This design was run with a modified .lib file in place of the original IHP SG13G2 PDK's. Gate delays, capacitances and power were changed (see the excerpt below), so these are not the results of the original IHP SG13G2. The PDK's .lef, .gds and wire RC files are unchanged.

`config.mk`:
```
export PLATFORM = ihp-sg13g2
export DESIGN_NAME = level_sequencer
export DESIGN_NICKNAME = d
export VERILOG_FILES = /design/src/rtl/rgb_mixer_pkg.sv /design/src/rtl/step_prescaler.sv /design/src/rtl/level_sequencer.sv
export SDC_FILE = /design/constraint.sdc
export NUM_CORES = 1
export LEC_CHECK = 0
export BUFFER_PORTS_ARGS = -buffer_cell sg13g2_buf_2
export CAP_MARGIN = 10
export CORE_UTILIZATION = 50
export DETAILED_ROUTE_END_ITERATION = 12
export GPL_TIMING_DRIVEN = 0
export LIB_FILES = /design/modified/sg13g2_stdcell_typ_1p20V_25C.lib
export PLACE_DENSITY = 0.79
export SYNTH_ARGS = -nofsm -noshare
export SYNTH_HDL_FRONTEND = slang
export SYNTH_SLANG_ARGS = --single-unit
```
`constraint.sdc`:
```
create_clock -name clk -period 6.5 [get_ports clk]
set_input_delay 0.325 -clock clk [delete_from_list [all_inputs] [get_ports clk]]
set_output_delay 0.325 -clock clk [all_outputs]
set_load 0.005 [all_outputs]
```
`src/rtl/rgb_mixer_pkg.sv`:
```
// rgb_mixer_pkg: shared mode encodings and sequencer state type
package rgb_mixer_pkg;
  localparam logic [1:0] MODE_OFF = 2'd0;
  localparam logic [1:0] MODE_FOLLOW = 2'd1;
  localparam logic [1:0] MODE_RAMP = 2'd2;
  localparam logic [1:0] MODE_BREATHE = 2'd3;
  typedef enum logic [1:0] {WAIT, UPD0, UPD1, UPD2} seq_state_t;
endpackage

```
`src/rtl/step_prescaler.sv`:
```
// step_prescaler: free-running counter emitting a one-cycle step every STEP_DIV cycles
module step_prescaler #(
  parameter int STEP_DIV = 256
) (
  input  logic clk,
  input  logic reset,
  output logic step
);
  localparam int CW = $clog2(STEP_DIV);
  localparam logic [CW-1:0] LAST = CW'(STEP_DIV - 1);
  logic [CW-1:0] cnt;
  // count 0..STEP_DIV-1 and wrap
  always_ff @(posedge clk) cnt <= (reset || cnt == LAST) ? '0 : cnt + CW'(1);
  assign step = !reset && cnt == LAST;
endmodule

```
`src/rtl/level_sequencer.sv`:
```
// level_sequencer: per-channel PWM level control (off/follow/ramp/breathe) over a shared round-robin datapath
module level_sequencer #(
  parameter int WIDTH = 8,
  parameter int STEP_DIV = 256
) (
  input  logic             clk,
  input  logic             reset,
  input  logic [WIDTH-1:0] target0,
  input  logic [WIDTH-1:0] target1,
  input  logic [WIDTH-1:0] target2,
  input  logic [1:0]       mode,
  output logic [WIDTH-1:0] level0,
  output logic [WIDTH-1:0] level1,
  output logic [WIDTH-1:0] level2,
  output logic             busy,
  output logic             step
);
  import rgb_mixer_pkg::*;
  localparam logic [WIDTH-1:0] ONE = WIDTH'(1);
  seq_state_t state, state_nx;
  logic [1:0] mode_q;
  logic [WIDTH-1:0] tg [3];
  logic [WIDTH-1:0] lv [3];
  logic [WIDTH-1:0] env, env_nx, cur_t, cur_l, upd_val;
  logic [2*WIDTH-1:0] prod;
  logic [2:0] hit;
  logic dir;
  assign tg[0] = target0;
  assign tg[1] = target1;
  assign tg[2] = target2;
  assign level0 = lv[0];
  assign level1 = lv[1];
  assign level2 = lv[2];
  step_prescaler #(.STEP_DIV(STEP_DIV)) u_prescaler (.clk(clk), .reset(reset), .step(step));
  // sequencer state register
  always_ff @(posedge clk) state <= reset ? WAIT : state_nx;
  // next state, busy flag and per-channel write strobes (only steps latched as RAMP/BREATHE write)
  always_comb begin
    state_nx = state == WAIT ? (step ? UPD0 : WAIT) : state == UPD0 ? UPD1 : state == UPD1 ? UPD2 : WAIT;
    busy = state != WAIT;
    hit = {state == UPD2, state == UPD1, state == UPD0} & {3{mode_q == MODE_RAMP || mode_q == MODE_BREATHE}};
  end
  // shared channel mux, +/-1 stepper and multiplier feeding the active channel
  always_comb begin
    cur_t = state == UPD0 ? tg[0] : state == UPD1 ? tg[1] : tg[2];
    cur_l = state == UPD0 ? lv[0] : state == UPD1 ? lv[1] : lv[2];
    prod = {{WIDTH{1'b0}}, cur_t} * {{WIDTH{1'b0}}, env};
    upd_val = mode_q == MODE_BREATHE ? prod[2*WIDTH-1:WIDTH] :
              cur_l < cur_t ? cur_l + ONE : cur_l > cur_t ? cur_l - ONE : cur_l;
    env_nx = dir ? env + ONE : env - ONE;
  end
  // mode is frozen for the whole step at its start
  always_ff @(posedge clk)
    if (reset) mode_q <= MODE_OFF;
    else if (state == WAIT && step) mode_q <= mode;
  // envelope moves once per breathing step, after all channels used the old value
  always_ff @(posedge clk)
    if (reset) begin
      env <= '0;
      dir <= 1'b1;
    end else if (state == UPD2 && mode_q == MODE_BREATHE) begin
      env <= env_nx;
      dir <= dir ? env_nx != '1 : env_nx == '0;
    end
  // live OFF/FOLLOW override every cycle; otherwise only the strobed channel changes
  always_ff @(posedge clk)
    for (int k = 0; k < 3; k++)
      lv[k] <= (reset || mode == MODE_OFF) ? '0 : mode == MODE_FOLLOW ? tg[k] : hit[k] ? upd_val : lv[k];
endmodule

```
`ihp-sg13g2_excerpts/config.mk`:
```
# Excerpt of ihp-sg13g2/config.mk
# The design's config.mk overrides what is set with ?=.
export DONT_USE_CELLS += \
sg13g2_lgcp_1 \
sg13g2_sighold \
sg13g2_slgcp_1 \
sg13g2_dfrbp_2
export IO_PLACER_V ?= Metal2
export IO_PLACER_H ?= Metal3
export MIN_ROUTING_LAYER    ?= Metal2
export MAX_ROUTING_LAYER    ?= Metal5
```
`ihp-sg13g2_excerpts/tech.lef`:
```
# Excerpt of ihp-sg13g2/lef/sg13g2_tech.lef
LAYER Metal1
  TYPE ROUTING ;
  DIRECTION HORIZONTAL ;
  PITCH 0.42 ;
  WIDTH 0.16 ;
END Metal1
LAYER Metal2
  TYPE ROUTING ;
  DIRECTION VERTICAL ;
  PITCH 0.48 ;
  WIDTH 0.20 ;
END Metal2
LAYER Metal3
  TYPE ROUTING ;
  DIRECTION HORIZONTAL ;
  PITCH 0.42 ;
  WIDTH 0.20 ;
END Metal3
LAYER Metal4
  TYPE ROUTING ;
  DIRECTION VERTICAL ;
  PITCH 0.48 ;
  WIDTH 0.20 ;
END Metal4
LAYER Metal5
  TYPE ROUTING ;
  DIRECTION HORIZONTAL ;
  PITCH 0.42 ;
  WIDTH 0.20 ;
END Metal5
# Excerpt of ihp-sg13g2/lef/sg13g2_stdcell.lef
SITE CoreSite
  CLASS CORE ;
  SIZE 0.48 BY 3.78 ;
END CoreSite
```
`ihp-sg13g2_excerpts/setRC.tcl`:
```
# Excerpt of ihp-sg13g2/setRC.tcl
# kohm/um and pF/um, for estimates until the routed wires are extracted.
set_layer_rc -layer Metal2 -resistance 2.53519E-03 -capacitance 1.69121E-04
set_layer_rc -layer Metal3 -resistance 1.54329E-03 -capacitance 1.82832E-04
set_layer_rc -layer Metal4 -resistance 6.31424E-04 -capacitance 1.66454E-04
set_layer_rc -layer Metal5 -resistance 6.84051E-04 -capacitance 8.57431E-05
set_wire_rc -signal -resistance 2.07259E-03 -capacitance 1.73072E-04
set_wire_rc -clock -resistance 2.48603E-03 -capacitance 1.44812E-04
```
`ihp-sg13g2_excerpts/modified/cells.lib`:
```
/* Modified .lib (not the original IHP SG13G2 values) */
/* Excerpt of the modified library that the flow read. Cells: for some kinds of gate, the type with
   the most total area after synthesis of run 1. It also covers part of the worst setup path after
   layout of run 1. Delay tables are given for some arcs of that path, cut to the rows and columns
   near its slews and loads. Where several tables fit an arc's edges, the slowest sets its delay;
   tables that set no delay on this path are left out. Further tables are examples, with their first
   few index points only. Everything else is left out. */
/* /design/modified/sg13g2_stdcell_typ_1p20V_25C.lib (modified) */
library (sg13g2_stdcell_typ_1p20V_25C) {
  delay_model : table_lookup;
  capacitive_load_unit (1,pf);
  leakage_power_unit : "1pW";
  time_unit : "1ns";
  voltage_unit : "1V";
  input_threshold_pct_fall : 50;
  input_threshold_pct_rise : 50;
  nom_voltage : 1.2;
  output_threshold_pct_fall : 50;
  output_threshold_pct_rise : 50;
  slew_lower_threshold_pct_fall : 20;
  slew_lower_threshold_pct_rise : 20;
  slew_upper_threshold_pct_fall : 80;
  slew_upper_threshold_pct_rise : 80;
  power_lut_template (POWER_7x7ds1) {
    variable_1 : input_transition_time;
    variable_2 : total_output_net_capacitance;
  }
  lu_table_template (TIMING_DELAY_7x7ds1) {
    variable_1 : input_net_transition;
    variable_2 : total_output_net_capacitance;
  }
  power_lut_template (passive_POWER_7x1ds1) {
    variable_1 : input_transition_time;
  }
  cell (sg13g2_a22oi_1) {
    area : 10.8486;
    cell_leakage_power : 244.402;
    pin (Y) {
      direction : "output";
      function : "!((A1*A2)+(B1*B2))";
      timing () {
        related_pin : "B2";
        timing_sense : negative_unate;
        timing_type : combinational;
        when : "(A1 * !A2)";
        cell_rise (TIMING_DELAY_7x7ds1) {
          index_1 ("0.0186, 0.0966");
          index_2 ("0.001, 0.0234, 0.039");
          values ( \
            "0.0806467, 0.299132, 0.447708", \
            "0.126585, 0.357477, 0.506629" \
          );
        }
      }
    }
    pin (A1) {
      direction : "input";
      capacitance : 0.00425195;
      rise_capacitance : 0.00422038;
      fall_capacitance : 0.00428351;
    }
    pin (A2) {
      direction : "input";
      capacitance : 0.0042411;
      rise_capacitance : 0.00431147;
      fall_capacitance : 0.00417073;
    }
    pin (B1) {
      direction : "input";
      capacitance : 0.00416188;
      rise_capacitance : 0.00434982;
      fall_capacitance : 0.00397396;
    }
    pin (B2) {
      direction : "input";
      capacitance : 0.00413108;
      rise_capacitance : 0.00421794;
      fall_capacitance : 0.00404424;
    }
  }
  cell (sg13g2_and2_1) {
    area : 9.072;
    cell_leakage_power : 198.158;
    pin (X) {
      direction : "output";
      function : "(A*B)";
      timing () {
        related_pin : "A";
        timing_sense : positive_unate;
        timing_type : combinational;
        cell_rise (TIMING_DELAY_7x7ds1) {
          index_1 ("0.0186, 0.0966, 0.174");
          index_2 ("0.001, 0.0234");
          values ( \
            "0.0742532, 0.151292", \
            "0.110306, 0.188434", \
            "0.133964, 0.213018" \
          );
        }
      }
    }
    pin (A) {
      direction : "input";
      capacitance : 0.00249171;
      rise_capacitance : 0.00249348;
      fall_capacitance : 0.00248993;
    }
    pin (B) {
      direction : "input";
      capacitance : 0.0024854;
      rise_capacitance : 0.00253771;
      fall_capacitance : 0.00243309;
    }
  }
  cell (sg13g2_buf_1) {
    area : 7.2576;
    cell_leakage_power : 153.341;
    pin (X) {
      direction : "output";
      function : "A";
    }
    pin (A) {
      direction : "input";
      capacitance : 0.00334982;
      rise_capacitance : 0.00339324;
      fall_capacitance : 0.00330639;
    }
  }
  cell (sg13g2_buf_4) {
    area : 14.5152;
    pin (X) {
      direction : "output";
      function : "A";
      timing () {
        related_pin : "A";
        timing_sense : positive_unate;
        timing_type : combinational;
        cell_fall (TIMING_DELAY_7x7ds1) {
          index_1 ("0.0966, 0.174, 0.3294");
          index_2 ("0.001, 0.0936");
          values ( \
            "0.122809, 0.203018", \
            "0.153166, 0.23594", \
            "0.196362, 0.285094" \
          );
        }
      }
    }
    pin (A) {
      direction : "input";
      capacitance : 0.00547918;
      rise_capacitance : 0.00571162;
      fall_capacitance : 0.00524676;
    }
  }
  cell (sg13g2_dfrbpq_1) {
    area : 48.9888;
    cell_leakage_power : 898.508;
    pin (Q) {
      direction : "output";
      function : "IQ";
      timing () {
        related_pin : "CLK";
        timing_sense : non_unate;
        timing_type : rising_edge;
        cell_rise (TIMING_DELAY_7x7ds1) {
          index_1 ("0.0186, 0.0966, 0.174");
          index_2 ("0.0234, 0.039, 0.0648");
          values ( \
            "0.383292, 0.458229, 0.582564", \
            "0.449284, 0.524422, 0.648138", \
            "0.493482, 0.568601, 0.692298" \
          );
        }
      }
    }
    pin (CLK) {
      direction : "input";
      capacitance : 0.00390525;
      rise_capacitance : 0.00418678;
      fall_capacitance : 0.00357679;
      internal_power () {
        rise_power (passive_POWER_7x1ds1) {
          index_1 ("0.0186, 0.0966");
          values ( \
            "0.0185586, 0.0179096" \
          );
        }
      }
    }
    pin (D) {
      direction : "input";
      capacitance : 0.00200166;
      rise_capacitance : 0.00198744;
      fall_capacitance : 0.00201591;
    }
    pin (RESET_B) {
      direction : "input";
      capacitance : 0.00717219;
      rise_capacitance : 0.00718619;
      fall_capacitance : 0.00716052;
    }
    ff (IQ,IQN) {
      clear : "RESET_B'";
      clocked_on : "CLK";
      next_state : "D";
    }
  }
  cell (sg13g2_inv_1) {
    area : 5.4432;
    cell_leakage_power : 66.7834;
    pin (Y) {
      direction : "output";
      function : "!(A)";
    }
    pin (A) {
      direction : "input";
      capacitance : 0.00355564;
      rise_capacitance : 0.00361981;
      fall_capacitance : 0.00349148;
    }
  }
  cell (sg13g2_inv_2) {
    area : 7.2576;
    pin (Y) {
      direction : "output";
      function : "!(A)";
      timing () {
        related_pin : "A";
        timing_sense : negative_unate;
        timing_type : combinational;
        cell_fall (TIMING_DELAY_7x7ds1) {
          index_1 ("0.174, 0.3294");
          index_2 ("0.001, 0.0468");
          values ( \
            "0.0661618, 0.232833", \
            "0.0830565, 0.310889" \
          );
        }
      }
    }
    pin (A) {
      direction : "input";
      capacitance : 0.00703685;
      rise_capacitance : 0.00716274;
      fall_capacitance : 0.00691095;
    }
  }
  cell (sg13g2_mux2_1) {
    area : 18.144;
    cell_leakage_power : 502.532;
    pin (X) {
      direction : "output";
      function : "(!S*A0)+(S*A1)";
      timing () {
        related_pin : "A1";
        timing_sense : positive_unate;
        timing_type : combinational;
        cell_rise (TIMING_DELAY_7x7ds1) {
          index_1 ("0.0966, 0.174");
          index_2 ("0.001, 0.0234, 0.039");
          values ( \
            "0.118637, 0.20171, 0.250323", \
            "0.143125, 0.229002, 0.277766" \
          );
        }
      }
    }
    pin (A0) {
      direction : "input";
      capacitance : 0.00278055;
      rise_capacitance : 0.00282301;
      fall_capacitance : 0.00273808;
    }
    pin (A1) {
      direction : "input";
      capacitance : 0.00288461;
      rise_capacitance : 0.0029269;
      fall_capacitance : 0.00284232;
    }
    pin (S) {
      direction : "input";
      capacitance : 0.00505031;
      rise_capacitance : 0.00509659;
      fall_capacitance : 0.00500403;
    }
  }
  cell (sg13g2_nand2_1) {
    area : 7.2576;
    cell_leakage_power : 144.617;
    pin (Y) {
      direction : "output";
      function : "!(A*B)";
      internal_power () {
        related_pin : "B";
        rise_power (POWER_7x7ds1) {
          index_1 ("0.0186, 0.0966");
          index_2 ("0.001, 0.0234, 0.039");
          values ( \
            "0.00316495, 0.00340433, 0.00336428", \
            "0.00291743, 0.00318346, 0.00319189" \
          );
        }
      }
    }
    pin (A) {
      direction : "input";
      capacitance : 0.00383829;
      rise_capacitance : 0.00389376;
      fall_capacitance : 0.00378281;
    }
    pin (B) {
      direction : "input";
      capacitance : 0.0039609;
      rise_capacitance : 0.00411772;
      fall_capacitance : 0.00380407;
    }
  }
  cell (sg13g2_nand4_1) {
    area : 10.8864;
    pin (Y) {
      direction : "output";
      function : "!(A*B*C*D)";
      timing () {
        related_pin : "D";
        timing_sense : negative_unate;
        timing_type : combinational;
        cell_fall (TIMING_DELAY_7x7ds1) {
          index_1 ("0.0186, 0.0966, 0.174");
          index_2 ("0.001, 0.0234");
          values ( \
            "0.0763198, 0.240019", \
            "0.10009, 0.266786", \
            "0.11638, 0.288361" \
          );
        }
      }
    }
    pin (A) {
      direction : "input";
      capacitance : 0.00381847;
      rise_capacitance : 0.00386029;
      fall_capacitance : 0.00377664;
    }
    pin (B) {
      direction : "input";
      capacitance : 0.00400375;
      rise_capacitance : 0.00413228;
      fall_capacitance : 0.00387521;
    }
    pin (C) {
      direction : "input";
      capacitance : 0.00402866;
      rise_capacitance : 0.0041741;
      fall_capacitance : 0.00388323;
    }
    pin (D) {
      direction : "input";
      capacitance : 0.00398912;
      rise_capacitance : 0.00415129;
      fall_capacitance : 0.00382697;
    }
  }
  cell (sg13g2_nor2_1) {
    area : 7.2576;
    cell_leakage_power : 110.288;
    pin (Y) {
      direction : "output";
      function : "!(A+B)";
      timing () {
        related_pin : "A";
        timing_sense : negative_unate;
        timing_type : combinational;
        cell_rise (TIMING_DELAY_7x7ds1) {
          index_1 ("0.0186, 0.0966, 0.174");
          index_2 ("0.001, 0.0234, 0.039");
          values ( \
            "0.0662777, 0.273209, 0.41506", \
            "0.103665, 0.322383, 0.464711", \
            "0.123979, 0.36529, 0.509433" \
          );
        }
      }
    }
    pin (A) {
      direction : "input";
      capacitance : 0.00310149;
      rise_capacitance : 0.00307242;
      fall_capacitance : 0.00313056;
    }
    pin (B) {
      direction : "input";
      capacitance : 0.00297744;
      rise_capacitance : 0.00305263;
      fall_capacitance : 0.00290225;
    }
  }
  cell (sg13g2_o21ai_1) {
    area : 9.072;
    cell_leakage_power : 145.636;
    pin (Y) {
      direction : "output";
      function : "!((A1+A2)*B1)";
      timing () {
        related_pin : "A2";
        timing_sense : negative_unate;
        timing_type : combinational;
        cell_fall (TIMING_DELAY_7x7ds1) {
          index_1 ("0.3294, 0.6408, 1.263");
          index_2 ("0.001, 0.0234");
          values ( \
            "0.0839807, 0.227114", \
            "0.0984917, 0.292421", \
            "0.111027, 0.383599" \
          );
        }
      }
    }
    pin (A1) {
      direction : "input";
      capacitance : 0.00401214;
      rise_capacitance : 0.00412237;
      fall_capacitance : 0.00390191;
    }
    pin (A2) {
      direction : "input";
      capacitance : 0.00397531;
      rise_capacitance : 0.00419777;
      fall_capacitance : 0.00375286;
    }
    pin (B1) {
      direction : "input";
      capacitance : 0.00381946;
      rise_capacitance : 0.00392655;
      fall_capacitance : 0.00371237;
    }
  }
  cell (sg13g2_or2_1) {
    area : 9.072;
    cell_leakage_power : 163.151;
    pin (X) {
      direction : "output";
      function : "(A+B)";
      timing () {
        related_pin : "A";
        timing_sense : positive_unate;
        timing_type : combinational;
        cell_rise (TIMING_DELAY_7x7ds1) {
          index_1 ("0.0186, 0.0966");
          index_2 ("0.001, 0.0234");
          values ( \
            "0.0529847, 0.115001", \
            "0.0879186, 0.150426" \
          );
        }
      }
    }
    pin (A) {
      direction : "input";
      capacitance : 0.00261688;
      rise_capacitance : 0.00260686;
      fall_capacitance : 0.00262688;
    }
    pin (B) {
      direction : "input";
      capacitance : 0.00243495;
      rise_capacitance : 0.0024899;
      fall_capacitance : 0.00237999;
    }
  }
  cell (sg13g2_tiehi) {
    area : 7.2576;
    cell_leakage_power : 78.3892;
    pin (L_HI) {
      direction : "output";
      function : "1";
    }
  }
  cell (sg13g2_xnor2_1) {
    area : 14.5152;
    cell_leakage_power : 264.883;
    pin (Y) {
      direction : "output";
      function : "!(A^B)";
      timing () {
        related_pin : "A";
        timing_sense : non_unate;
        timing_type : combinational;
        cell_rise (TIMING_DELAY_7x7ds1) {
          index_1 ("0.0186, 0.0966, 0.174, 0.3294, 0.6408");
          index_2 ("0.001, 0.0234, 0.039");
          values ( \
            "0.0766985, 0.262845, 0.389649", \
            "0.115532, 0.308202, 0.435519", \
            "0.139657, 0.347377, 0.475795", \
            "0.171851, 0.416672, 0.553338", \
            "0.21245, 0.528035, 0.68602" \
          );
        }
      }
      internal_power () {
        related_pin : "B";
        rise_power (POWER_7x7ds1) {
          index_1 ("0.0186, 0.0966, 0.174");
          index_2 ("0.001, 0.0234, 0.039");
          values ( \
            "0.0102615, 0.0102189, 0.00998606", \
            "0.00982654, 0.0100299, 0.00998048", \
            "0.00983373, 0.0100479, 0.00997695" \
          );
        }
      }
    }
    pin (A) {
      direction : "input";
      capacitance : 0.00770185;
      rise_capacitance : 0.00774732;
      fall_capacitance : 0.00765638;
    }
    pin (B) {
      direction : "input";
      capacitance : 0.00697098;
      rise_capacitance : 0.00700017;
      fall_capacitance : 0.0069418;
    }
  }
}
```
(results with the modified .lib)
==> Word level (Yosys, flattened, before mapping) <==
Memory sizes are Yosys's and may differ from the RTL's.
Cells that the tools add are included.
{ "op_classes": {"eq_ne": 8, "add_sub_neg": 5, "mux": 22, "reduce_logical": 11, "div_mod_pow": 0, "bitwise_logic": 1, "shifts": 0, "order_cmp": 2, "multipliers": 1} }
{ "ops": {"columns": ["cell", "n"], "rows": [
  ["$mux 8", 17],
  ["$add 8x1->8 const B", 3],
  ["$mul 8x8->16", 1],
  ["$sub 8x1->8 const B", 2],
  ["$eq 2x2->1 const B", 4],
  ["$eq 8x8->1 const B", 1],
  ["$gt 8x8->1", 1],
  ["$logic_not 8->1", 1],
  ["$lt 8x8->1", 1],
  ["$ne 8x8->1 const B", 1],
  ["$mux 2", 3],
  ["$eq 2x1->1 const B", 2],
  ["$logic_not 2->1", 2],
  ["$and 3x3->3", 1],
  ["$logic_and 1x1->1", 3],
  ["$logic_or 1x1->1", 3],
  ["$mux 1", 2],
  ["$reduce_bool 2->1", 1],
  ["$logic_not 1->1", 1]
]} }
{ "totals": {"output_inout_bits": 26, "rom_bits": 0, "ff_bits": 21, "wordCells": 56, "latchBits": 0, "memories": 1, "ramBits": 24, "inputBits": 28} }
{ "mem_list": {"columns": ["memory", "depth", "width", "rd", "rd_clocked_by_memory_dff", "wr", "line", "rtl"], "rows": [
  ["lv", 3, 8, 3, 0, 3, "level_sequencer.sv:23", "logic [WIDTH-1:0] lv [3];"]
]} }

==> Longest topological paths before layout <==
Gate-level depths: netlist of run 1.
{ "logic_depth": {"depth_word": 10, "depth_mapped": 22, "ltp_nobuf": 16} }

==> Cells and area by module <==
A second synthesis of run 1 with hierarchy kept.
{ "hier_totals": {"cells_unflattened": 884, "area_unflattened_um2": 10771.8} }
{ "by_module_without_submodules": {"columns": ["mod", "seq_area_each_um2", "n_inst", "cells_each", "area_per_inst_um2"], "rows": [
  ["level_sequencer", 1812.6, 1, 849, 10095.1],
  ["step_prescaler", 391.9, 1, 35, 676.8]
]} }

==> Worst setup path before layout of run 1 <==
OpenSTA, ideal clock, no wires.
{ "synth_timing": {"kind": "register to register", "from": "register state[0]", "to": "memory lv[1][5], in the netlist lv[0][13]", "arrival_ps": 4817, "path_slack_ps": 1364, "required_time_ps": 6182, "stages_incl_launch_ff": 19, "synth_period_minus_slack_ps": 5136, "setup_ps": 318, "path_buffers": 2, "path_cell_list": "dfrbpq_1 buf_16 buf_16 mux2_2 a22oi_1 xor2_1 xnor2_1 xnor2_1 xnor2_1 xnor2_1 xnor2_1 xnor2_1 inv_2 a22oi_1 a21oi_1 nor4_2 o21ai_1 a221oi_1 a221oi_1"} }
{ "synth_rtl": {"columns": ["item", "line", "rtl"], "rows": [
  ["start, declared", "level_sequencer.sv:20", "seq_state_t state, state_nx;"],
  ["start signal, assigned", "level_sequencer.sv:36", "always_ff @(posedge clk) state <= reset ? WAIT : state_nx;"],
  ["end, declared", "level_sequencer.sv:23", null]
]} }

==> Cells and area after synthesis of run 1, for the excerpt's cell types <==
{ "synth_cells_by_type": {"columns": ["lib_cell", "n", "total_area_um2"], "rows": [
  ["dfrbpq_1", 45, 2204.5],
  ["xnor2_1", 78, 1132.2],
  ["nand2_1", 98, 711.2],
  ["nor2_1", 80, 580.6],
  ["a22oi_1", 51, 553.3],
  ["o21ai_1", 57, 517.1],
  ["mux2_1", 28, 508.0],
  ["buf_1", 59, 428.2],
  ["and2_1", 42, 381.0],
  ["nand4_1", 20, 217.7],
  ["or2_1", 18, 163.3],
  ["inv_1", 24, 130.6],
  ["inv_2", 1, 7.3],
  ["tiehi", 1, 7.3],
  ["other types (20)", 235, 2701.6],
  ["total", 837, 10244.0]
]} }

==> Slew, load and delay along the final worst setup path of run 1 <==
Loads are pin plus wire capacitance. Wire resistance can move a delay away from a plain table lookup.
{ "layout_launch": {"kind": "register to register", "launch_clk_at_ns": 0.2564} }
{ "layout_path_arcs": {"columns": ["lib_cell", "pins", "edges", "wire_delay_in_ns", "input_slew_ns", "fanout", "load_pF", "arc_delay_ns", "t_out_ns"], "rows": [
  ["dfrbpq_1", "CLK -> Q", "rise -> rise", 0.0000, 0.0416, 1, 0.0262, 0.4162, 0.6726],
  ["buf_16", "A -> X", "rise -> rise", 0.0001, 0.1940, 6, 0.0665, 0.1673, 0.8400],
  ["buf_16", "A -> X", "rise -> rise", 0.0004, 0.0458, 3, 0.0212, 0.0899, 0.9303],
  ["buf_1", "A -> X", "rise -> rise", 0.0002, 0.0252, 8, 0.0580, 0.2633, 1.1939],
  ["mux2_2", "S -> X", "rise -> rise", 0.0015, 0.2955, 4, 0.0414, 0.2832, 1.4786],
  ["mux2_1", "A1 -> X", "rise -> rise", 0.0020, 0.1148, 1, 0.0048, 0.1386, 1.6191],
  ["buf_2", "A -> X", "rise -> rise", 0.0000, 0.0458, 3, 0.0215, 0.1236, 1.7428],
  ["buf_1", "A -> X", "rise -> rise", 0.0002, 0.0665, 8, 0.0421, 0.2316, 1.9745],
  ["a22oi_1", "B1 -> Y", "rise -> fall", 0.0002, 0.2169, 2, 0.0085, 0.2141, 2.1888],
  ["a21oi_1", "B1 -> Y", "fall -> rise", 0.0000, 0.1950, 3, 0.0198, 0.3772, 2.5660],
  ["xnor2_1", "A -> Y", "rise -> rise", 0.0003, 0.3411, 1, 0.0092, 0.2638, 2.8301],
  ["xnor2_1", "A -> Y", "rise -> rise", 0.0001, 0.2042, 4, 0.0187, 0.3158, 3.1460],
  ["buf_2", "A -> X", "rise -> rise", 0.0002, 0.2817, 2, 0.0140, 0.2009, 3.3471],
  ["xnor2_1", "A -> Y", "rise -> rise", 0.0002, 0.0596, 4, 0.0215, 0.2702, 3.6174],
  ["xnor2_1", "A -> Y", "rise -> rise", 0.0001, 0.3025, 1, 0.0091, 0.2521, 3.8696],
  ["xnor2_1", "A -> Y", "rise -> rise", 0.0001, 0.1817, 2, 0.0149, 0.2709, 4.1405],
  ["inv_2", "A -> Y", "rise -> fall", 0.0002, 0.2798, 1, 0.0046, 0.0942, 4.2350],
  ["a22oi_1", "B2 -> Y", "fall -> rise", 0.0000, 0.0741, 1, 0.0053, 0.1569, 4.3919],
  ["buf_2", "A -> X", "rise -> rise", 0.0000, 0.1673, 5, 0.0325, 0.2034, 4.5953],
  ["a21o_1", "A1 -> X", "rise -> rise", 0.0003, 0.0962, 2, 0.0102, 0.2399, 4.8355],
  ["nand4_1", "D -> Y", "rise -> fall", 0.0001, 0.0909, 1, 0.0061, 0.1363, 4.9719],
  ["a221oi_1", "B2 -> Y", "fall -> rise", 0.0001, 0.1058, 1, 0.0223, 0.5463, 5.5183],
  ["o21ai_1", "A2 -> Y", "rise -> fall", 0.0006, 0.5519, 1, 0.0071, 0.1433, 5.6622],
  ["buf_4", "A -> X", "fall -> fall", 0.0000, 0.1046, 3, 0.0264, 0.1477, 5.8100],
  ["a221oi_1", "A1 -> Y", "fall -> rise", 0.0010, 0.0446, 1, 0.0039, 0.2351, 6.0461]
]} }
{ "layout_path_end": {"arrival_ns": 6.0461, "required_time_ns": 6.4577, "path_slack_ns": 0.4116} }

(results with the modified .lib)
==> results of run 1 <==
-- worst max-delay path by stage --
stage / end / cells past startpoint
after floorplan: lv[0][13]$_SDFFE_PP0P_ / 18
after global placement: lv[0][21]$_SDFFE_PP0P_ / 17
after detailed placement: lv[0][21]$_SDFFE_PP0P_ / 22
after CTS: lv[0][20]$_SDFFE_PP0P_ / 22
after global routing: lv[0][20]$_SDFFE_PP0P_ / 20
final: lv[0][12]$_SDFFE_PP0P_ / 24
-- layout make-up --
type | instances | share of cell area [%]
multi-input cells | 693 | 62.2
clock buffers | 12 | 2.05
tie cells | 45 | 2.79
plain buffers | 73 | 5.36
flip-flops and latches | 45 | 18.8
repair buffers | 104 | 7.58
inverters | 25 | 1.18
-- what timing repair did --
| item | CTS | global route |
|---|---|---|
| pin swaps | 1 | 11 |
| setup endpoints to repair | 3 | 14 |
| setup buffers | 1 | 11 |
| resized for setup | 0 | 5 |
-- critical path, stage by stage, from the launching register on --
cell and delay, ns:
dfrbpq_1 0.42, buf_16 0.17, buf_16 0.09, buf_1 0.26, mux2_2 0.28, mux2_1 0.14
buf_2 0.12, buf_1 0.23, a22oi_1 0.21, a21oi_1 0.38, xnor2_1 0.26, xnor2_1 0.32
buf_2 0.20, xnor2_1 0.27, xnor2_1 0.25, xnor2_1 0.27, inv_2 0.09, a22oi_1 0.16
buf_2 0.20, a21o_1 0.24, nand4_1 0.14, a221oi_1 0.55, o21ai_1 0.14, buf_4 0.15
a221oi_1 0.24
-- cell families (layout without fill, tap and decap cells) --
kind of cell	count (synthesis)	in the layout	synth area share, %
simple gates	358	358	30.1
compound gates	195	195	20.0
xor+xnor	111	111	15.7
buf+inv	98	214	7.47
flops	45	45	21.5
mux	29	29	5.15
other cells	1	45	0.0708
-- layer usage --
layer	up-vias	part of all wire (%)
Metal1	3181	-
Metal2	2787	46
Metal3	346	44
Metal4	11	9.1
Metal5	-	0.36
-- power breakdown --
part | switching, uW | internal, uW
Clock | 92.9 | 142
Combinational | 52.1 | 40.8
Sequential | 4.74 | 641
-- placed cells by master (no fill, tap or decap), types with 2 or more instances in the layout --
cell / synthesis / final
a22oi_1: 51 / 51
and2_1: 42 / 42
nor2b_1: 16 / 16
dfrbpq_1: 45 / 45
or4_1: 9 / 9
a221oi_1: 17 / 17
buf_2: 12 / 75
or2_1: 18 / 18
a21oi_1: 45 / 43
or3_1: 2 / 2
mux2_1: 28 / 28
buf_1: 59 / 101
buf_16: 2 / 2
nand2b_1: 16 / 16
nand3_1: 30 / 30
tiehi: 1 / 45
nor2b_2: 2 / 2
nor3_1: 9 / 9
o21ai_1: 57 / 57
xor2_1: 33 / 33
nand4_1: 20 / 20
nand2_1: 98 / 98
inv_1: 24 / 24
buf_8: 0 / 10
nand3b_1: 2 / 2
a21oi_2: 1 / 3
nor4_1: 6 / 6
and3_1: 6 / 6
xnor2_1: 78 / 78
nor2_1: 80 / 80
a21o_1: 24 / 24
-- per-stage QoR --
stage	setup TNS [ns]	util, %	total power (uW)
final	0	58.7	974
after detailed placement	-0.451	56.8	742
after global placement	0	55.4	737
after global routing	-0.000293	58.7	993
after CTS	0	58.1	973
after floorplan	0	-	709
-- sequential cells by signal (all words and copies together) (netlist names) --
| name | flops |
|---|---|
| mode_q | 2 |
| dir | 1 |
| lv | 24 |
| u_prescaler.cnt | 8 |
| state | 2 |
| env | 8 |
==> reports/metrics.yaml, run 1 <==
job:
  cap_violations: 0
clock_tree:
  numCtsBuffers: 9
  ctsHoldBuffers: 0
  cts.sink_count: 45
  cts_tree: "built"
  ctsHtreeMaxLevel: 3
  cts.clk_slew.worst_paths_ns: 0.04
  clkLatencyLatePin_ns: 0.26
  cts.path.max_buffers: 2
  cts-root-buf: "buf_8"
route:
  dr_wl_metal3_um: 10900
  wl_per_cell_um: 24.7
  drc_errors: 0
  drt_wl_total_um: 24600
  wl_metal4_um: 2240
  first_iter_violations: 562
  antenna_left: 0
  num_vias: 6325
  dr.pass1.iters: 6
  vias_per_cell: 6.34
  wl_metal2_um: 11400
global_routing:
  grt_pass1_wl_um: 38800
  metal4_usage_pct: 1.13
  overflow: 0
  use_metal2_pct: 25.7
  grt_start_max_net_pins: 9
  antenna_found_initial: 0
  grtUsageTotal_pct: 10.5
  grtUsagemetal3_pct: 16.5
  grt_pass1_vias: 6083
  grt_busiest_layer: "Metal2"
setup_path:
  reg2reg_from: "state[0]$_SDFF_PP0_"
  cp-start-kind: "register"
  path_max_fanout: 8
  r2r_setup_slack_ns: 0.41
  cp.required_ns: 6.46
  worstSetupEndpointType: "register"
  setup.worst_path.start: "state[0]$_SDFF_PP0_"
  critPathKind: "reg -> reg"
  worstRegToRegCells: 24
  crit_arrival_ns: 6.05
  r2r-end: "lv[0][12]$_SDFFE_PP0P_"
sta:
  fmax_ghz: 0.164
  setup_viol: 0
  fin_worst_hold_slack_ns: 0.375
  slew_viol_final: 0
  finClkSkew_ns: 0.00417
  max_slew_margin_pct: 65.2
  worst_slack_ns: 0.412
  fanout_violations: 0
  hold_violations: 0
  finalCritPeriodShare_pct: 93.7
  tightestPinTransition_ns: 0.872
  min_period_ns: 6.09
synth:
  yosys.area.top_type: "dfrbpq_1"
  synth.top_cell.area_share_pct: 21.5
  syn-mean-instance-area_um2: 12.2
  syn_area_um2: 10200
  synth_cell_types: 34
  synth-seq-cells: 45
  synthCells: 837
  ys_seq_area_share_pct: 21.5
  synth-main-ff-cell: "dfrbpq_1"
  synth.area.top_cells: "dfrbpq_1 (22%), xnor2_1 (11%), nand2_1 (6.9%), nor2_1 (5.7%), a22oi_1 (5.4%)"
  yosys_warnings: 2
  post-synth-top-count-cell: "nand2_1"
  synth_commonest_cells: "nand2_1 (98), nor2_1 (80), xnor2_1 (78)"
cells_and_area:
  final_nets: 1024
  multiInputGateArea_um2: 7280
  fin_area_um2: 11700
  nFillCells: 1187
  diodes: 0
  area_growth_pct: 14.2
  drive_above_1_share_pct: 9.63
  seq_area_um2: 2200
  fin_cells: 997
floorplanning:
  die_x_um: 178
  tap_cells: 0
  design.portCount: 54
  fp-row-count: 37
  start_util_pct: 51.4
  core_um2: 19900
  die_y_um: 178
  dieArea_um2: 31700
placed_design:
  place_ws_ns: -0.175
  place_area_um2: 11300
  dp_hpwl_um: 20500
  placedCellCount: 973
  place_congestion: 0.566
  port_buffers: 53
min_path:
  hold_path.class: "in -> reg"
  min_from: "mode[1]"
  hold_end: "mode_q[1]$_SDFFE_PP0P_"
  whs_path_depth: 3
power:
  ir_worst_vdd_uv: 1260
  leakagePower_uw: 0.777
  power_density_nw_per_um2: 83.3
outcome:
  status: "completed"
No activity file was read; power rests on OpenSTA's default activity.
==> run 2: changes to the inputs <==
Settings changed: CORE_UTILIZATION 50 to 40, PLACE_DENSITY 0.79 to 0.68.
(results with the modified .lib)
==> reports/metrics.yaml, run 2 (synthesis results as in run 1) <==
outcome:
  status: "completed"  # unchanged
setup_path:
  crit_arrival_ns: 6.01  # was 6.05 ns
  r2r_setup_slack_ns: 0.45  # was 0.41 ns
  worstSetupEndpointType: "register"  # unchanged
  endpoint: "lv[0][20]$_SDFFE_PP0P_"  # was lv[0][12]$_SDFFE_PP0P_
  reg2reg_from: "state[0]$_SDFF_PP0_"  # unchanged
  cp_slowest_stage_delay_ns: 0.50  # was 0.55 ns
  worstRegToRegCells: 24  # unchanged
  critPathSlowestCell: "a221oi_1"  # unchanged
  r2r-end: "lv[0][20]$_SDFFE_PP0P_"  # was lv[0][12]$_SDFFE_PP0P_
  cp-start-kind: "register"  # unchanged
  setup.worst_path.start: "state[0]$_SDFF_PP0_"  # unchanged
  cp.required_ns: 6.46  # about the same
  worstPathCellList: "buf_16, buf_16, buf_1, mux2_2, mux2_1, buf_2, buf_1, buf_1, buf_1, nand4_1, a21o_1, xnor2_1, xor2_1, xnor2_1, xor2_1, xnor2_1, a21oi_2, buf_8, buf_1, a21o_1, nand4_1, a221oi_1, o21ai_1, a221oi_1"  # was buf_16, buf_16, buf_1, mux2_2, mux2_1, buf_2, buf_1, a22oi_1, a21oi_1, xnor2_1, xnor2_1, buf_2, xnor2_1, xnor2_1, xnor2_1, inv_2, a22oi_1, buf_2, a21o_1, nand4_1, a221oi_1, o21ai_1, buf_4, a221oi_1
  crit_top_cell: "buf_1"  # was xnor2_1
  critPathKind: "reg -> reg"  # unchanged
  path_max_fanout: 8  # unchanged
clock_tree:
  cts_tree: "built"  # unchanged
  cts-root-buf: "buf_8"  # unchanged
  clkLatencyLatePin_ns: 0.26  # about the same
  cts.clk_slew.worst_paths_ns: 0.04  # about the same
  cts.sink_count: 45  # unchanged
  cts.path.max_buffers: 2  # unchanged
  ctsHtreeMaxLevel: 3  # unchanged
  numCtsBuffers: 9  # unchanged
sta:
  fanout_violations: 0  # unchanged
  tightestPinTransition_ns: 0.859  # was 0.872 ns
  min_period_ns: 6.05  # was 6.09 ns
  finalCritPeriodShare_pct: 93.1  # was 93.7%
  max_slew_margin_pct: 65.7  # was 65.2%
  finClkSkew_ns: 0.00375  # was 0.00417 ns
  slew_viol_final: 0  # unchanged
  fmax_ghz: 0.165  # was 0.164 GHz
  setup_viol: 0  # unchanged
  hold_violations: 0  # unchanged
placed_design:
  dp_hpwl_um: 20800  # was 20500 um
  port_buffers: 53  # unchanged
  place_congestion: 0.548  # was 0.566
cells_and_area:
  drive_above_1_share_pct: 10.1  # was 9.63%
  utilization_pct: 47.6  # was 58.7%
  largest_register: "lv"  # unchanged
  final_common_cell: "buf_1"  # unchanged
  largest_reg_flops: 24  # unchanged
  final_nets: 1030  # was 1024
  area_growth_pct: 14.8  # was 14.2%
  diodes: 0  # unchanged
  layout_common_cells: "buf_1 (104), nand2_1 (98), nor2_1 (80)"  # was buf_1 (101), nand2_1 (98), nor2_1 (80)
  reg_top3: "lv x24, env x8, u_prescaler.cnt x8"  # unchanged
route:
  drt_wl_total_um: 25300  # was 24600 um
  num_vias: 6253  # was 6325
  vias_per_cell: 6.23  # was 6.34
  dr.pass1.iters: 5  # was 6
  antenna_left: 0  # unchanged
  wl_per_cell_um: 25.2  # was 24.7 um
  drc_errors: 0  # unchanged
  first_iter_violations: 494  # was 562
floorplanning:
  core_um2: 24700  # was 19900 um^2
  die_y_um: 195  # was 178 um
  fp-row-count: 41  # was 37
  tap_cells: 0  # unchanged
  dieArea_um2: 38000  # was 31700 um^2
  die_x_um: 195  # was 178 um
  design.portCount: 54  # unchanged
  start_util_pct: 41.5  # was 51.4%
power:
  p_sw_uw: 152  # was 150 uW
  power.share.clock_pct: 24.4  # was 24.2%
  intPower_uw: 823  # was 824 uW
  pwr-share-seq_pct: 66.1  # was 66.3%
  leakagePower_uw: 1.16  # was 0.777 uW
  swShare_pct: 15.6  # was 15.4%
  finalPower_uw: 976  # was 974 uW
  power_density_nw_per_um2: 83.0  # was 83.3 nW/um^2
  ir_worst_vdd_uv: 1140  # was 1260 uV
  combPwrFrac_pct: 9.5  # was 9.6%
job:
  cap_violations: 0  # unchanged
global_routing:
  grt_start_max_net_pins: 9  # unchanged
  grt_pass1_wl_um: 39200  # was 38800 um
  grtUsageTotal_pct: 8.71  # was 10.5%
  grt_pass1_vias: 6080  # was 6083
  overflow: 0  # unchanged
  antenna_found_initial: 0  # unchanged
min_path:
  hold_path.class: "in -> reg"  # unchanged
==> run 2: worst min-delay path by stage <==
| stage | from | endpoint | depth (start not counted) |
|---|---|---|---|
| floorplan | mode[0] | mode_q[0]$_SDFFE_PP0P_ | 2 |
| CTS | mode[1] | mode_q[1]$_SDFFE_PP0P_ | 3 |
| global placement | u_prescaler.cnt[4]$_SDFF_PP0_ | u_prescaler.cnt[4]$_SDFF_PP0_ | 2 |
| global route | target0[4] | lv[0][4]$_SDFFE_PP0P_ | 3 |
| finish | mode[1] | mode_q[1]$_SDFFE_PP0P_ | 3 |
| detailed placement | u_prescaler.cnt[4]$_SDFF_PP0_ | u_prescaler.cnt[4]$_SDFF_PP0_ | 2 |
==> run 2: stage by stage <==
| stage | hold slack, ns | setup TNS, ns | area (um^2) | setup slack [ns] | std cells |
|---|---|---|---|---|---|
| 3_5_place_dp | 0.552 | -0.850 | 11300 | -0.293 | 973 |
| 6_report | 0.370 | 0 | 11800 | 0.449 | 1003 |
| 5_1_grt | 0.361 | -0.00713 | 11800 | -0.00713 | 1003 |
| 2_1_floorplan | 0.508 | 0 | 10600 | 1.36 | 881 |
| 3_3_place_gp | 0.556 | 0 | 11000 | 0.410 | 934 |
| 4_1_cts | 0.355 | 0 | 11600 | 0.0324 | 987 |
==> run 2: final cells by class <==
cell class,count,area [um^2]
plain buffers,73,628
clock buffers,12,240
fillers,1595,12900
inverters,25,138
multi-input cells,693,7290
flip-flops and latches,45,2200
tie cells,45,327
repair buffers,110,931
==> run 2: repair_timing <==
item / in CTS / in global routing
hold buffers: 0 / 0
endpoints found under the setup margin: 5 / 15
resized for setup: 0 / 9
endpoints found under the hold margin: 0 / 0
setup buffers: 2 / 16
pin swaps: 2 / 12
==> run 2: worst max-delay path: cells and delay by family (launching register included) <==
kind                      cells  cell delay [ns]
AOI/OAI and AO/OA             6             1.76
buffers and inverters         9             1.67
xor gates and xnor gates      5             1.19
DFF                           1             0.42
muxes                         2             0.41
and+or+nand+nor               2             0.30
==> run 2: power by group through the flow <==
stage                     Clock (uW)  Sequential (uW)  Combinational, uW
after CTS                        240              645               90.3
after detailed placement           0              654               89.3
final                            238              646               92.3
after global routing             252              645               98.9
after global placement             0              654               85.1
after floorplan                    0              652               57.3
==> run 2: routing by layer <==
| layer | routed length (um) | part of all wire [%] | global-route usage [%] |
|---|---|---|---|
| Metal4 | 1460 | 5.8 | 0.196 |
| Metal5 | 29 | 0.11 | 0 |
| Metal3 | 11600 | 46 | 14.4 |
| Metal2 | 12200 | 48 | 21.0 |
==> run 3: changes to the inputs <==
Settings changed: PLACE_DENSITY 0.68 to 0.67, SYNTH_HIERARCHICAL set to 1.
Clock period 6.5 ns to 6.9 ns, I/O delays scaled along.
(results with the modified .lib)
==> reports/metrics.yaml, run 3 <==
setup_path:
  cp_top_family: "simple AND/OR/NAND/NOR gates"  # was compound AO/OA/AOI/OAI gates
  cp_slowest_stage_delay_ns: 0.47  # was 0.50 ns
  worst-path-buf-inv: 9  # unchanged
  path_max_fanout: 8  # unchanged
  cp.required_ns: 6.90  # was 6.46 ns
  critPathSlowestCell: "dfrbpq_1"  # was a221oi_1
  cp-start-kind: "register"  # unchanged
  crit_arrival_ns: 6.42  # was 6.01 ns
  worstSetupEndpointType: "register"  # unchanged
  critPathKind: "reg -> reg"  # unchanged
  worstPathCellList: "buf_4, buf_1, buf_2, buf_1, buf_1, buf_1, mux2_1, buf_2, buf_1, or2_1, a21oi_1, nor4_1, xor2_1, nor3_1, nor4_1, xnor2_1, a221oi_1, a221oi_1, buf_2, nand3b_1, and4_1, nor4_1, nor4_2"  # was buf_16, buf_16, buf_1, mux2_2, mux2_1, buf_2, buf_1, buf_1, buf_1, nand4_1, a21o_1, xnor2_1, xor2_1, xnor2_1, xor2_1, xnor2_1, a21oi_2, buf_8, buf_1, a21o_1, nand4_1, a221oi_1, o21ai_1, a221oi_1
  crit_top_cell: "buf_1"  # unchanged
synth:
  post-synth-top-count-cell: "nand2_1"  # unchanged
  synth-main-ff-cell: "dfrbpq_1"  # unchanged
  syn-mean-instance-area_um2: 12.2  # about the same
  synth_cell_types: 37  # was 34
  synth.top_cell.area_share_pct: 20.5  # was 21.5%
  syn_area_um2: 10800  # was 10200 um^2
  synth.area.top_cells: "dfrbpq_1 (20%), xnor2_1 (11%), nand2_1 (6.8%), nor2_1 (6.5%), a21oi_1 (5.7%)"  # was dfrbpq_1 (22%), xnor2_1 (11%), nand2_1 (6.9%), nor2_1 (5.7%), a22oi_1 (5.4%)
  ys_seq_area_share_pct: 20.5  # was 21.5%
  yosys_warnings: 5  # was 2
  synth-seq-cells: 45  # unchanged
  synth_commonest_cells: "nand2_1 (101), nor2_1 (97), xnor2_1 (78)"  # was nand2_1 (98), nor2_1 (80), xnor2_1 (78)
  synthCells: 884  # was 837
  yosys.area.top_type: "dfrbpq_1"  # unchanged
route:
  wl_metal4_um: 1200  # was 1460 um
  vias_per_cell: 6.24  # was 6.23
  antenna_left: 0  # unchanged
  num_vias: 6452  # was 6253
  drt_wl_total_um: 26000  # was 25300 um
  dr.pass1.iters: 4  # was 5
  wl_metal2_um: 12300  # was 12200 um
  drc_errors: 0  # unchanged
  first_iter_violations: 399  # was 494
  wl_per_cell_um: 25.2  # about the same
  dr_wl_metal3_um: 12400  # was 11600 um
  top_layer: "Metal5"  # unchanged
sta:
  setup-tns-final_ns: 0  # unchanged
  min_period_ns: 6.41  # was 6.05 ns
  tightestPinTransition_ns: 0.594  # was 0.859 ns
  hold_violations: 0  # unchanged
  setup_viol: 0  # unchanged
  worst_slack_ns: 0.486  # was 0.449 ns
  finClkSkew_ns: 0.00820  # was 0.00375 ns
  fanout_violations: 0  # unchanged
  slew_viol_final: 0  # unchanged
  finalCritPeriodShare_pct: 93.0  # was 93.1%
  rsz0062_at_grt: "false"
  fmax_ghz: 0.156  # was 0.165 GHz
  max_slew_margin_pct: 76.3  # was 65.7%
placed_design:
  placedCellCount: 1017  # was 973
  place_ws_ns: 0.0720  # was -0.293 ns
  dp_hpwl_um: 21900  # was 20800 um
  place_congestion: 0.500  # was 0.548
  port_buffers: 53  # unchanged
clock_tree:
  ctsResizeCount: 0  # unchanged
  numCtsBuffers: 9  # unchanged
  ctsHtreeMaxLevel: 3  # unchanged
  cts-root-buf: "buf_8"  # unchanged
  cts_setup_buffers: 0  # was 2
  cts.path.max_buffers: 2  # unchanged
  clkLatencyLatePin_ns: 0.26  # about the same
  cts_tree: "built"  # unchanged
  cts.clk_slew.worst_paths_ns: 0.05  # was 0.04 ns
  cts.sink_count: 45  # unchanged
  ctsHoldBuffers: 0  # unchanged
floorplanning:
  core_um2: 26600  # was 24700 um^2
  dieArea_um2: 39600  # was 38000 um^2
  fp-row-count: 43  # was 41
  tap_cells: 0  # unchanged
  start_util_pct: 40.5  # was 41.5%
  die_y_um: 199  # was 195 um
  die_x_um: 199  # was 195 um
  design.portCount: 54  # unchanged
power:
  ir_worst_vdd_uv: 1790  # was 1140 uV
  finalPower_uw: 927  # was 976 uW
  leakagePower_uw: 1.30  # was 1.16 uW
  power_density_nw_per_um2: 76.5  # was 83.0 nW/um^2
cells_and_area:
  layout_common_cells: "buf_1 (101), nand2_1 (101), nor2_1 (97)"  # was buf_1 (104), nand2_1 (98), nor2_1 (80)
  drive_above_1_share_pct: 9.09  # was 10.1%
  nFillCells: 1710  # was 1595
  diodes: 0  # unchanged
  reg_top3: "lv x24, env x8, u_prescaler/cnt x8"  # was lv x24, env x8, u_prescaler.cnt x8
  largest_reg_flops: 24  # unchanged
  largest_register: "lv"  # unchanged
  final_nets: 1061  # was 1030
  area_growth_pct: 12.5  # was 14.8%
  fin_cells: 1034  # was 1003
global_routing:
  antenna_found_initial: 0  # unchanged
  grt_start_max_net_pins: 9  # unchanged
  grt_pass1_vias: 6346  # was 6080
  grtUsageTotal_pct: 8.67  # was 8.71%
  grt_pass1_wl_um: 39900  # was 39200 um
  overflow: 0  # unchanged
job:
  cap_violations: 0  # unchanged
outcome:
  status: "completed"  # unchanged
min_path:
  hold_path.class: "in -> reg"  # unchanged
-- run 3: changes by cell type after synthesis, moves of 9 or more --
| cell | change |
|---|---|
| nor2_1 | +17 |
| nor3_1 | +10 |
| nand3_1 | -9 |
| a21oi_1 | +23 |
| xor2_1 | -11 |
| o21ai_1 | -9 |
-- run 3: layout make-up --
cell class	instances	area (um^2)	area share, %
multi-input combinational	745	7820	64.5
sequential	45	2200	18.2
timing repair buffer	95	791	6.53
buffer	72	630	5.20
tie	45	327	2.70
clock buffer	12	240	1.98
inverter	20	109	0.898
-- run 3: report_power, final --
group | switching, uW | internal [uW] | total [uW]
Combinational | 49.9 | 37.0 | 87.1
Clock | 95.5 | 134 | 231
Sequential | 5.11 | 604 | 609
-- run 3: path summary, 6_finish.rpt --
path	start	endpoint	slack (ns)	cells after the start
worst max-delay path	state[1]$_SDFF_PP0_	lv[0][14]$_SDFFE_PP0P_	0.49	23
worst min-delay path	reset	state[0]$_SDFF_PP0_	0.35	2
worst max register to register	state[1]$_SDFF_PP0_	lv[0][14]$_SDFFE_PP0P_	0.49	23
worst min register to register	u_prescaler/cnt[7]$_SDFF_PP0_	u_prescaler/cnt[7]$_SDFF_PP0_	0.60	2
-- run 3: layer usage --
metal   GRT usage, %  vias up
Metal5        0.0892        -
Metal4         0.213       16
Metal3          15.5      199
Metal2          19.2     2874
Metal1             -     3363
-- run 3: cell families (layout without fill, tap and decap cells) --
family / count (synthesis) / count (layout) / share of synthesized area [%]
other: 2 / 45 / 0.135
AOI/OAI and AO/OA: 211 / 211 / 20.4
DFF: 45 / 45 / 20.5
xor gates and xnor gates: 100 / 100 / 13.5
muxes: 35 / 35 / 5.93
and+or+nand+nor: 399 / 399 / 32.7
buffers and inverters: 92 / 199 / 6.86
-- run 3: through the flow --
| stage | utilization [%] | area, um^2 | hold WS [ns] |
|---|---|---|---|
| global route | 45.5 | 12100 | 0.355 |
| floorplan | - | 11100 | 0.450 |
| global placement | 43.5 | 11600 | 0.557 |
| CTS | 45.4 | 12100 | 0.347 |
| finish | 45.5 | 12100 | 0.350 |
| detailed placement | 44.5 | 11800 | 0.576 |
